==> src/rtl/ft_reg_bridge.sv <==
// ft_reg_bridge
// Sits behind the FT245-style USB FIFO bridge in the system clk domain.
// Unpacks the bridge's 16-bit receive words (with per-byte enables) into a
// byte stream and parses register command packets from it:
//   write: A5, addr, data[7:0], data[15:8]  -> one reg_we pulse
//   read : 5A, addr                         -> reg_re pulse, then one response
//                                              word pushed to the transmit side
// Any other opcode byte is dropped and counted in err_count, as are reads
// whose reg_rvalid never arrives (answered with ERR_DATA instead).
//
// Ports:
//   clk, rst                  clock, synchronous active-low reset
//   in_data/in_be/in_empty    first-word-fall-through receive word, byte enables, empty
//   in_get                    pop of the receive word (captured in the same cycle)
//   out_data/out_be/out_valid response word, byte enables, push strobe
//   out_full                  transmit FIFO full
//   reg_addr/reg_wdata        register bus address and write data
//   reg_we/reg_re             one-cycle write / read strobes
//   reg_rdata/reg_rvalid      read data returned some cycles after reg_re
//   err_count                 saturating count of bad opcodes and read timeouts
module ft_reg_bridge #(
  parameter int          ADDR_W   = 8,
  parameter logic [15:0] TIMEOUT  = 16'd1024,
  parameter logic [15:0] ERR_DATA = 16'hDEAD
) (
  input  logic              clk,
  input  logic              rst,
  input  logic [15:0]       in_data,
  input  logic [1:0]        in_be,
  input  logic              in_empty,
  output logic              in_get,
  output logic [15:0]       out_data,
  output logic [1:0]        out_be,
  output logic              out_valid,
  input  logic              out_full,
  output logic [ADDR_W-1:0] reg_addr,
  output logic [15:0]       reg_wdata,
  output logic              reg_we,
  output logic              reg_re,
  input  logic [15:0]       reg_rdata,
  input  logic              reg_rvalid,
  output logic [7:0]        err_count
);

  typedef enum logic [3:0] {
    IDLE, W_ADDR, W_D0, W_D1, WRITE, R_ADDR, READ, R_WAIT, RESP
  } state_t;

  state_t      state, state_next;
  logic [15:0] word_q;
  logic [1:0]  mask_q, mask_next;
  logic [15:0] tmo_cnt;
  logic        byte_avail, accepting, consume, tmo_hit, err_opcode;
  logic        we_c, re_c, valid_c;
  logic [7:0]  cur_byte;

  // Lower lane is always presented first; the upper lane only once bit0 is gone.
  assign byte_avail = (mask_q != 2'b00);
  assign cur_byte   = mask_q[0] ? word_q[7:0] : word_q[15:8];
  assign consume    = byte_avail && accepting;
  assign tmo_hit    = (tmo_cnt == TIMEOUT - 16'd1);

  // Clearing the consumed lane here lets a new word be popped in the same
  // cycle the last pending byte of the held word is taken.
  always_comb begin
    mask_next = mask_q;
    if (consume) begin
      mask_next = mask_q[0] ? {mask_q[1], 1'b0} : 2'b00;
    end
  end

  // Popping is suppressed while reset is asserted so no word is lost into a
  // register that is about to be cleared.
  assign in_get = rst && (mask_next == 2'b00) && !in_empty;

  // State register.
  always_ff @(posedge clk) begin
    if (!rst) begin
      state <= IDLE;
    end else begin
      state <= state_next;
    end
  end

  // Packet parser: next state, byte acceptance and the bus/transmit strobes.
  always_comb begin
    state_next = state;
    accepting  = 1'b0;
    err_opcode = 1'b0;
    we_c       = 1'b0;
    re_c       = 1'b0;
    valid_c    = 1'b0;
    case (state)
      IDLE: begin
        accepting = 1'b1;
        if (byte_avail) begin
          if (cur_byte == 8'hA5) begin
            state_next = W_ADDR;
          end else if (cur_byte == 8'h5A) begin
            state_next = R_ADDR;
          end else begin
            err_opcode = 1'b1;
          end
        end
      end
      W_ADDR: begin
        accepting = 1'b1;
        if (byte_avail) state_next = W_D0;
      end
      W_D0: begin
        accepting = 1'b1;
        if (byte_avail) state_next = W_D1;
      end
      W_D1: begin
        accepting = 1'b1;
        if (byte_avail) state_next = WRITE;
      end
      WRITE: begin
        we_c       = 1'b1;
        state_next = IDLE;
      end
      R_ADDR: begin
        accepting = 1'b1;
        if (byte_avail) state_next = READ;
      end
      READ: begin
        re_c       = 1'b1;
        state_next = R_WAIT;
      end
      R_WAIT: begin
        if (reg_rvalid || tmo_hit) state_next = RESP;
      end
      RESP: begin
        if (!out_full) begin
          valid_c    = 1'b1;
          state_next = IDLE;
        end
      end
      default: state_next = IDLE;
    endcase
  end

  // Strobes are masked during reset so a half-finished packet can never
  // produce a bus cycle.
  assign reg_we    = rst && we_c;
  assign reg_re    = rst && re_c;
  assign out_valid = rst && valid_c;
  assign out_be    = out_valid ? 2'b11 : 2'b00;

  // Datapath: held receive word, captured packet fields, read wait counter,
  // response data and the error counter.
  always_ff @(posedge clk) begin
    if (!rst) begin
      word_q    <= 16'h0000;
      mask_q    <= 2'b00;
      reg_addr  <= '0;
      reg_wdata <= 16'h0000;
      tmo_cnt   <= 16'h0000;
      out_data  <= 16'h0000;
      err_count <= 8'h00;
    end else begin
      if (in_get) begin
        word_q <= in_data;
        mask_q <= in_be;
      end else begin
        mask_q <= mask_next;
      end

      case (state)
        W_ADDR, R_ADDR: if (consume) reg_addr <= cur_byte[ADDR_W-1:0];
        W_D0:           if (consume) reg_wdata[7:0]  <= cur_byte;
        W_D1:           if (consume) reg_wdata[15:8] <= cur_byte;
        READ:           tmo_cnt <= 16'h0000;
        R_WAIT: begin
          // Valid data takes priority over a timeout landing in the same cycle.
          if (reg_rvalid) begin
            out_data <= reg_rdata;
          end else if (tmo_hit) begin
            out_data <= ERR_DATA;
          end else begin
            tmo_cnt <= tmo_cnt + 16'd1;
          end
        end
        default: ;
      endcase

      if ((err_opcode || (state == R_WAIT && !reg_rvalid && tmo_hit)) &&
          (err_count != 8'hFF)) begin
        err_count <= err_count + 8'd1;
      end
    end
  end

endmodule

==> config.mk <==
export PLATFORM = ihp-sg13g2
export DESIGN_NAME = ft_reg_bridge
export DESIGN_NICKNAME = d
export VERILOG_FILES = /design/src/rtl/ft_reg_bridge.sv
export SDC_FILE = /design/constraint.sdc
export NUM_CORES = 1
export LEC_CHECK = 0
export BUFFER_PORTS_ARGS = -buffer_cell sg13g2_buf_4
export CORE_UTILIZATION = 55
export CTS_CLUSTER_SIZE = 8
export DETAILED_ROUTE_END_ITERATION = 16
export PLACE_DENSITY = 0.91
export SYNTH_ARGS = -nofsm -noshare
export SYNTH_HDL_FRONTEND = slang
export SYNTH_SLANG_ARGS = --single-unit
==> constraint.sdc <==
create_clock -name clk -period 2.6 [get_ports clk]
set_input_delay 0.26 -clock clk [delete_from_list [all_inputs] [get_ports clk]]
set_output_delay 0.26 -clock clk [all_outputs]
set_load 0.005 [all_outputs]
==> run_results.csv, run 1 <==
group,metric,value,unit
worst_setup_path,path_cells,"buf_1, nand2b_1, a21o_1, a21o_1, a21o_1, inv_4, buf_1, buf_4",
sta,tightest_slew,0.374,ns
sta,clock-skew-final,0.00715,ns
worst_setup_path,cpPeakStageDelay,0.20,ns
pwr,leakagePower,344,nW
sta,fin_crit_sh,73.8,%
logic_synthesis,ys.warnings.count,1,
detailed_routing,wl_metal3,6460,um
pwr,switchingPower,0.423,mW
sta,setup_viol,0,
global_route,grtUsageTotal,8.85,%
worst_setup_path,worstRegToRegCells,8,
place,numPortBuffers,92,
pwr,pwr-share-seq,65.8,%
logic_synthesis,synth_flop_cell,"dfrbpq_1",
clocking,clockBufferDepth,2,
floorplan,die_height,158,um
pwr,p_sw_share,15.3,%
final_layout,num-nets-final,745,
floorplan,nWellTaps,0,
worst_setup_path,end_kind,"output port",
worst_setup_path,crit_end,"in_get",
worst_setup_path,critPathArrivalTime,1.66,ns
worst_setup_path,critPathKind,"flop to output port",
detailed_routing,drc,0,
sta,fin_crit,1.92,ns
sta,fmax,521,MHz
logic_synthesis,syn_area,8310,um2
clocking,cts_tree,"built",
detailed_routing,wl_per_cell,22.1,um
worst_setup_path,worstPathRequired,2.34,ns
logic_synthesis,synth-seq-cells,86,
outcome,violations,"max-fanout violations",
global_route,antenna_found_initial,0,
pwr,pwr-share-comb,4.3,%
logic_synthesis,synth_compound_area_share,8.95,%
detailed_routing,routed_wl,15800,um
pwr,peakVddDrop,0.00470,V
global_route,grt_pass1_vias,4021,
pwr,power_density,263,nW/um2
detailed_routing,wirelength_metal2,8440,um
logic_synthesis,yosys.area_share.simple,26.7,%
sta,rsz0062_at_grt,"false",
logic_synthesis,synth_mux_area_share,3.08,%
final_layout,area.sequential,4210,um2
detailed_routing,drt.antenna.violating_nets,0,
floorplan,fp-row-count,32,
floorplan,start_util,56.1,%
global_route,overflow,0,
global_route,grt_max_degree,17,
clocking,insertion_delay,0.33,ns
logic_synthesis,synth_xor_area_share,2.80,%
sta,fanout_violations,1,
final_layout,drive_above_1_share,16.4,%
sta,hold_viol,0,
clocking,clkTransAtPathRegs,0.04,ns
place,gp_congestion,0.508,
clocking,postCtsSetupRepairBufs,0,
detailed_routing,dr_wl_metal4,869,um
worst_setup_path,critPathLaunch,"state[1]$_SDFFE_PN0P_",
worst_setup_path,r2r_setup_slack,0.82,ns
floorplan,fp.dieW,158,um
floorplan,die-area,24900,um2
worst_setup_path,crit_fanout,8,
outcome,status,"finished with violations",
logic_synthesis,synth_cells,513,
logic_synthesis,avgSynthCellArea,16.2,um2
clocking,ctsHoldBuffers,0,
pwr,intPower,2.33,mW
final_layout,final_common_cell,"buf_4",
final_layout,layout_common_cells,"buf_4, dfrbpq_1, tiehi, nor2_1, nand2_1",
worst_setup_path,worstReg2RegStart,"state[1]$_SDFFE_PN0P_",
floorplan,coreArea,14800,um2
final_layout,n_fill_cell,662,
logic_synthesis,synth_comb_area_leader,"simple AND/OR/NAND/NOR gates",
detailed_routing,num_vias,3997,
global_route,grt_pass1_wl,25400,um
clocking,cts_sinks,86,
logic_synthesis,yosysUniqueCellTypes,34,
logic_synthesis,seq_area_frac_synth,50.7,%
min_path,min_path_type,"primary input to flop",
clocking,clockRootBuffer,"buf_4",
worst_setup_path,critPathMostFrequentCell,"a21o_1",
min_path,hp-start,"in_data[12]",
floorplan,io_pins,93,
detailed_routing,drtIter0Drc,278,
clocking,post_cts_resized,0,
clocking,htreeDepth,4,
sta,slew_headroom,85.1,%
final_layout,postLayoutCoreUtil,70.7,%
run,drv_cap,0,
place,dp_hpwl,12700,um
final_layout,multi_input_area,3450,um2
worst_setup_path,start_kind,"flop",
final_layout,diodes,0,
worst_setup_path,cp_slowest_cell,"a21o_1",
worst_setup_path,r2r_end,"err_count[4]$_SDFFE_PN0P_",
clocking,numCtsBuffers,17,
final_layout,area_growth,26.1,%
detailed_routing,avgViaCountPerCell,5.60,
sta,tns,0,ns
sta,drv_slew,0,
pwr,pwr-share-clk,29.9,%
detailed_routing,first_pass_iters,4,
==> stage by stage <==
step | power, mW | hold WS, ns | instance area [um2] | worst slack (ns) | std cells
after global placement | 1.94 | 0.278 | 10000 | 0.969 | 687
after global routing | 2.85 | 0.0571 | 10500 | 0.548 | 714
after floorplan | 1.90 | 0.273 | 8920 | 1.25 | 598
after CTS | 2.77 | 0.0751 | 10500 | 0.676 | 714
final | 2.76 | 0.0930 | 10500 | 0.681 | 714
after detailed placement | 1.95 | 0.281 | 10000 | 0.845 | 687
==> logic make-up (layout without fill, tap and decap cells) <==
logic type	after synthesis	count (layout)
AOI/OAI and AO/OA	77	77
xor gates and xnor gates	16	16
buffers and inverters	64	180
DFF	86	86
muxes	14	14
other	1	86
and+or+nand+nor	255	255
==> worst min-delay path by stage <==
stage	end	slack [ns]	cells after the start
final	word_q[12]$_SDFFE_PN0P_	0.09	3
after global routing	word_q[10]$_SDFFE_PN0P_	0.06	3
after CTS	word_q[4]$_SDFFE_PN0P_	0.08	3
after detailed placement	out_data[3]$_SDFFE_PN0P_	0.28	2
after global placement	out_data[3]$_SDFFE_PN0P_	0.28	2
after floorplan	out_data[14]$_SDFFE_PN0P_	0.27	2
==> state kept, by name, summed over array words and instances, names as in the netlist <==
signal     flops
err_count      8
mask_q         2
out_data      16
reg_addr       8
reg_wdata     16
state          4
tmo_cnt       16
word_q        16
==> layer usage <==
| metal | track usage (%) | share of wire (%) |
|---|---|---|
| Metal3 | 12.7 | 41 |
| Metal2 | 23.3 | 53 |
| Metal5 | 0 | 0.18 |
| Metal4 | 0.607 | 5.5 |
==> worst max-delay path, delay by kind of cell (launching register included) <==
family                 cells  cell delay [ns]
AO/OA/AOI/OAI              3             0.53
AND/OR/NAND/NOR            1             0.15
buffers and inverters      4             0.46
flip-flops                 1             0.19
==> cell type report <==
class | count | share of cell area, %
flip-flops and latches | 86 | 40.2
multi-input cells | 362 | 32.9
repair buffers | 129 | 15.3
tie cells | 86 | 5.96
clock buffers | 17 | 3.74
inverters | 24 | 1.30
clock inverters | 10 | 0.520
==> synth_stat cells, drive strengths merged, types with 4 or more instances <==
master / count / area (um2)
nand2b: 8 / 72.6
a21o: 5 / 63.5
nand3: 10 / 90.7
nor4: 6 / 76.2
o21ai: 27 / 245
xnor2: 11 / 160
nand4: 16 / 174
nand2: 48 / 348
inv: 24 / 136
nor3: 36 / 334
mux2: 14 / 256
xor2: 5 / 72.6
buf: 40 / 499
and4: 4 / 61.7
dfrbpq: 86 / 4210
nand3b: 4 / 50.8
and2: 12 / 109
nor2b: 29 / 263
nor2: 74 / 544
a21oi: 36 / 327
a22oi: 6 / 65.1
and3: 6 / 76.2
==> power groups by stage <==
stage,sequential [mW],combinational [mW],clock [mW]
CTS,1.81,0.115,0.841
floorplan,1.83,0.0706,0
finish,1.81,0.117,0.824
global route,1.81,0.131,0.903
global placement,1.83,0.111,0
detailed placement,1.83,0.114,0
Note: power is estimated with default switching activity, not from simulation.
==> run 2, diff against run 1 <==
- ABC_AREA: default -> 1
- PLACE_DENSITY: 0.91 -> 0.92
- clock period: 2.6 -> 1.85 ns (I/O delays scaled with it)
==> run 2 against run 1 <==
Against the previous run:
- the run still ends with max-fanout violations unresolved
- clock-buffer cell count unchanged
- routed wire length fell by 2.2%
- area after synthesis down 8.6%
- core utilization rose by 6.1 points
- total power up 41%
- non-clock buffer count increased by 4
- first-iteration DRC count is 4.7% lower
- critical path depth grew 3
- die area decreased by 6.7%
- via count is 4.8% lower
- register-to-register slack got worse by 0.62 ns
- synthesized cell count decreased by 2.5%
- critical path type is now flop to flop
- largest cell class unchanged
- highest routed layer is now Metal4
==> run_results.csv, run 2 <==
group,metric,value,unit
worst_setup_path,worstRegToRegCells,11,
sta,fin_crit_sh,89.4,%
sta,fanout_violations,1,
min_path,min_path_type,"primary input to flop",
sta,tns,0,ns
detailed_routing,drt.antenna.violating_nets,0,
sta,timing.hold.ws,0.0363,ns
logic_synthesis,syn_area,7590,um2
sta,tightest_slew,0.367,ns
clocking,cts_tree,"built",
min_path,min_path_cells,3,
pwr,power_density,380,nW/um2
final_layout,fin_cells,724,
sta,slew_headroom,85.4,%
final_layout,area_growth,34.5,%
global_route,grt_pass1_vias,3880,
detailed_routing,first_pass_iters,4,
clocking,clockRootBuffer,"buf_4",
place,gp_congestion,0.592,
sta,hold_viol,0,
logic_synthesis,post-synth-top-count-cell,"dfrbpq_1",
worst_setup_path,end_kind,"flop",
clocking,clkTransAtPathRegs,0.04,ns
final_layout,n_fill_cell,544,
place,dp_cells,686,
global_route,grt_max_degree,17,
worst_setup_path,worstReg2RegStart,"state[2]$_SDFFE_PN0P_",
global_route,overflow,0,
outcome,violations,"max-fanout violations",
sta,fmax,605,MHz
final_layout,layout_common_cells,"buf_4, inv_1, dfrbpq_1, tiehi, a21oi_1",
clocking,numCtsBuffers,17,
sta,fin_crit,1.65,ns
worst_setup_path,critPathArrivalTime,1.85,ns
logic_synthesis,synth.largest_area_cell,"dfrbpq_1",
detailed_routing,avgViaCountPerCell,5.26,
worst_setup_path,r2r_setup_slack,0.20,ns
sta,fin_ws,0.197,ns
logic_synthesis,synth_top_area_share,55.5,%
final_layout,final_area,10200,um2
detailed_routing,num_vias,3806,
place,numPortBuffers,92,
final_layout,num-nets-final,755,
pwr,leakagePower,267,nW
sta,drv_slew,0,
logic_synthesis,synth-seq-cells,86,
pwr,peakVddDrop,0.00614,V
logic_synthesis,synth_area_leaders,"dfrbpq_1, a21oi_1, o21ai_1, inv_1, nand2_1",
place,dp_hpwl,12300,um
floorplan,fp-row-count,30,
min_path,hold_end,"mask_q[1]$_SDFF_PN0_",
final_layout,postLayoutCoreUtil,76.8,%
sta,rsz0062_at_grt,"false",
floorplan,fp.dieW,152,um
logic_synthesis,synth_cells,500,
final_layout,drive_above_1_share,18.0,%
clocking,clockBufferDepth,2,
worst_setup_path,worstPathRequired,2.05,ns
logic_synthesis,yosysUniqueCellTypes,26,
final_layout,diodes,0,
logic_synthesis,synth_flop_cell,"dfrbpq_1",
outcome,status,"finished with violations",
logic_synthesis,ys_top_cells_by_count,"dfrbpq_1, inv_1, a21oi_1, o21ai_1, nand2_1",
detailed_routing,wl_per_cell,21.3,um
floorplan,start_util,57.1,%
detailed_routing,drtIter0Drc,265,
logic_synthesis,avgSynthCellArea,15.2,um2
sta,setup_viol,0,
min_path,hp-start,"in_be[1]",
pwr,total_power,3.88,mW
logic_synthesis,ys.warnings.count,1,
floorplan,die-area,23200,um2
clocking,insertion_delay,0.33,ns
detailed_routing,drc,0,
worst_setup_path,critPathKind,"flop to flop",
global_route,antenna_found_initial,0,
floorplan,nWellTaps,0,
logic_synthesis,seq_area_frac_synth,55.5,%
clocking,cts_sinks,86,
place,pre_cts_ws,0.249,ns
floorplan,coreArea,13300,um2
place,dpl_cell_area,9580,um2
global_route,grt_pass1_wl,24700,um
sta,clock-skew-final,0.00573,ns
global_route,grtUsageTotal,9.27,%
run,drv_cap,0,
floorplan,io_pins,93,
detailed_routing,routed_wl,15400,um
floorplan,die_height,152,um
final_layout,final_common_cell,"buf_4",
clocking,postCtsSetupRepairBufs,0,
worst_setup_path,start_kind,"flop",
worst_setup_path,r2r_end,"tmo_cnt[1]$_SDFFE_PN0P_",
clocking,htreeDepth,4,
worst_setup_path,crit_fanout,8,
run 2: kinds of logic after synthesis:
logic type	share of synthesized area (%)
AND/OR/NAND/NOR	18.3
other	0.0956
flip-flops	55.5
XOR/XNOR	0.956
AO/OA/AOI/OAI	17.0
buffers and inverters	8.13
run 2: how the worst max path moves through the flow:
| stage | from | to | slack (ns) | cells after the start |
|---|---|---|---|---|
| detailed placement | state[2]$_SDFFE_PN0P_ | tmo_cnt[8]$_SDFFE_PN0P_ | 0.25 | 12 |
| global placement | state[2]$_SDFFE_PN0P_ | tmo_cnt[8]$_SDFFE_PN0P_ | 0.40 | 12 |
| CTS | state[2]$_SDFFE_PN0P_ | tmo_cnt[1]$_SDFFE_PN0P_ | 0.23 | 11 |
| floorplan | mask_q[0]$_SDFF_PN0_ | state[0]$_SDFFE_PN0P_ | 0.64 | 9 |
| global route | state[2]$_SDFFE_PN0P_ | tmo_cnt[4]$_SDFFE_PN0P_ | 0.06 | 11 |
| finish | state[2]$_SDFFE_PN0P_ | tmo_cnt[1]$_SDFFE_PN0P_ | 0.20 | 11 |
run 2: power by group:
part           switching, mW  internal [mW]
sequential           0.00813           2.54
combinational          0.111         0.0814
clock                  0.471          0.668
total                  0.590           3.29
run 2: cell type report:
cell class              instances  area [um2]  area share (%)
tie cells                      86         624            6.12
flip-flops and latches         86        4210            41.3
clock inverters                10        54.4           0.533
multi-input cells             312        2750            27.0
inverters                      80         437            4.28
clock buffers                  17         392            3.84
repair buffers                133        1730            17.0
run 2: layer usage:
metal	track usage (%)	up-vias	wire length, um
Metal5	0	-	0
Metal1	-	2038	-
Metal3	13.7	122	6510
Metal2	24.6	1646	8280
Metal4	0.0589	0	658
run 2: repair_timing:
item	CTS	global route
resized for setup	0	0
hold buffers	3	8
endpoints found under the hold margin	3	8
run 2: critical path, cell delays in order, from the launching register on:
cell      delay (ns)
dfrbpq_1        0.21
inv_1           0.07
nor2_1          0.09
inv_1           0.11
nor2_2          0.11
inv_1           0.11
nor2_2          0.14
o21ai_1         0.23
nand2_2         0.07
buf_1           0.17
nor2_1          0.09
nor3_1          0.12
==> run 3, diff against run 2 <==
- CORE_MARGIN: default -> 30
==> run 3 against run 2 <==
Against the previous run:
- the run still ends with max-fanout violations unresolved
- clock-buffer cell count did not move
- clock power barely moved
- die area rose by 35%
- highest routed layer is now Metal5
- via count rose by 2.3%
- core utilization fell by 2.3 points
- critical path depth fell by 1
- cell count rose by 0.55%
- maximum frequency fell by 0.52%
- flip-flop and latch count did not move
- largest power group unchanged
- global-route usage fell by 2.1 points
- critical path type unchanged
- routed wire length rose by 7.9%
==> run_results.csv, run 3 (synthesis results as in run 2) <==
group,metric,value,unit
outcome,status,"finished with violations",
outcome,violations,"max-fanout violations",
final_layout,n_fill_cell,598,
worst_setup_path,critPathArrivalTime,1.87,ns
place,dpl_cell_area,9580,um2
clocking,clockRootBuffer,"buf_4",
floorplan,io_pins,93,
clocking,clkTransAtPathRegs,0.03,ns
sta,fanout_violations,1,
sta,hold_viol,0,
pwr,leakagePower,289,nW
final_layout,layout_common_cells,"buf_4, inv_1, dfrbpq_1, tiehi, a21oi_1",
pwr,peakVddDrop,0.00625,V
pwr,total_power,3.89,mW
clocking,insertion_delay,0.34,ns
sta,drv_slew,0,
sta,fin_crit_sh,89.8,%
pwr,p_sw_share,15.2,%
final_layout,area.sequential,4210,um2
final_layout,num-nets-final,759,
pwr,power_density,380,nW/um2
place,gp_congestion,0.575,
place,dp_hpwl,13300,um
final_layout,diodes,0,
sta,setup_viol,0,
global_route,antenna_found_initial,0,
floorplan,die-area,31500,um2
clocking,htreeDepth,4,
worst_setup_path,critPathKind,"flop to flop",
final_layout,area_growth,34.8,%
floorplan,fp-row-count,31,
sta,fin_ws,0.188,ns
global_route,grt_pass1_wl,25400,um
sta,fin_crit,1.66,ns
clocking,post_cts_resized,0,
sta,slew_headroom,84.6,%
detailed_routing,avgViaCountPerCell,5.35,
floorplan,coreArea,13700,um2
global_route,grtUsageTotal,7.19,%
worst_setup_path,end_kind,"flop",
run,drv_cap,0,
detailed_routing,drc,0,
clocking,clockBufferDepth,2,
pwr,intPower,3.29,mW
pwr,switchingPower,0.591,mW
sta,clock-skew-final,0.00477,ns
pwr,pwr-share-clk,29.4,%
floorplan,die_height,177,um
floorplan,nWellTaps,0,
place,numPortBuffers,92,
sta,fmax,602,MHz
detailed_routing,routed_wl,16700,um
global_route,grt_pass1_vias,3856,
global_route,overflow,0,
floorplan,start_util,55.3,%
clocking,cts_tree,"built",
sta,tns,0,ns
worst_setup_path,crit_fanout,8,
sta,tightest_slew,0.387,ns
final_layout,multi_input_area,2750,um2
sta,rsz0062_at_grt,"false",
global_route,grt_max_degree,17,
clocking,numCtsBuffers,17,
place,pre_cts_ws,0.207,ns
min_path,min_path_type,"primary input to flop",
detailed_routing,first_pass_iters,4,
detailed_routing,drt.antenna.violating_nets,0,
final_layout,postLayoutCoreUtil,74.5,%
floorplan,fp.dieW,177,um
final_layout,final_area,10200,um2
final_layout,final_common_cell,"buf_4",
detailed_routing,num_vias,3894,
min_path,min_path_cells,3,
worst_setup_path,worstRegToRegCells,10,
detailed_routing,wl_per_cell,22.9,um
final_layout,drive_above_1_share,18.0,%
detailed_routing,drtIter0Drc,254,
pwr,pwr-share-comb,5.0,%
worst_setup_path,start_kind,"flop",
clocking,cts_sinks,86,
worst_setup_path,worstPathRequired,2.06,ns
pwr,pwr-share-seq,65.7,%
[run 3: final timing paths]
check | start | endpoint | slack, ns
setup reg to reg | mask_q[0]$_SDFF_PN0_ | err_count[1]$_SDFFE_PN0P_ | 0.19
hold reg to reg | word_q[5]$_SDFFE_PN0P_ | word_q[5]$_SDFFE_PN0P_ | 0.29
hold / removal | reg_rdata[15] | out_data[15]$_SDFFE_PN0P_ | 0.03
setup / recovery | mask_q[0]$_SDFF_PN0_ | err_count[1]$_SDFFE_PN0P_ | 0.19
[run 3: cell type report]
type	count	area share, %
tie	86	6.10
sequential	86	41.2
timing repair buffer	137	17.2
multi-input combinational	312	26.9
inverter	80	4.28
clock inverter	10	0.532
clock buffer	17	3.83
[run 3: power groups by stage]
stage	sequential [mW]	clock [mW]	combinational, mW
2_1_floorplan	2.58	0	0.0935
3_3_place_gp	2.58	0	0.164
3_5_place_dp	2.58	0	0.170
4_1_cts	2.55	1.16	0.177
5_1_grt	2.55	1.24	0.216
6_report	2.55	1.14	0.193
[run 3: timing repair]
| item | 4_1_cts | 5_1_grt |
|---|---|---|
| hold endpoints to repair | 5 | 5 |
| hold buffers | 5 | 5 |
| setup endpoints to repair | 0 | 2 |
| setup buffers | 0 | 5 |
[run 3: per-layer routing]
layer,track usage (%),wire length [um],vias to the layer above
Metal1,-,-,2042
Metal3,10.8,7050,114
Metal4,0.327,764,5
Metal5,0,37,-
Metal2,18.6,8820,1733
[run 3: critical path: stages, from the launching register on]
cell	delay (ns)
dfrbpq_1	0.24
buf_1	0.16
o21ai_1	0.33
nor2_1	0.11
nand4_1	0.07
nand3_1	0.12
nand2_2	0.06
buf_1	0.17
nand2_2	0.13
nand2_1	0.07
a21oi_1	0.07
[run 3: through the flow]
step	hold WS, ns	cells
2_1_floorplan	0.266	585
3_3_place_gp	0.279	686
3_5_place_dp	0.281	686
4_1_cts	0.000167	718
5_1_grt	0.00507	728
6_report	0.0294	728
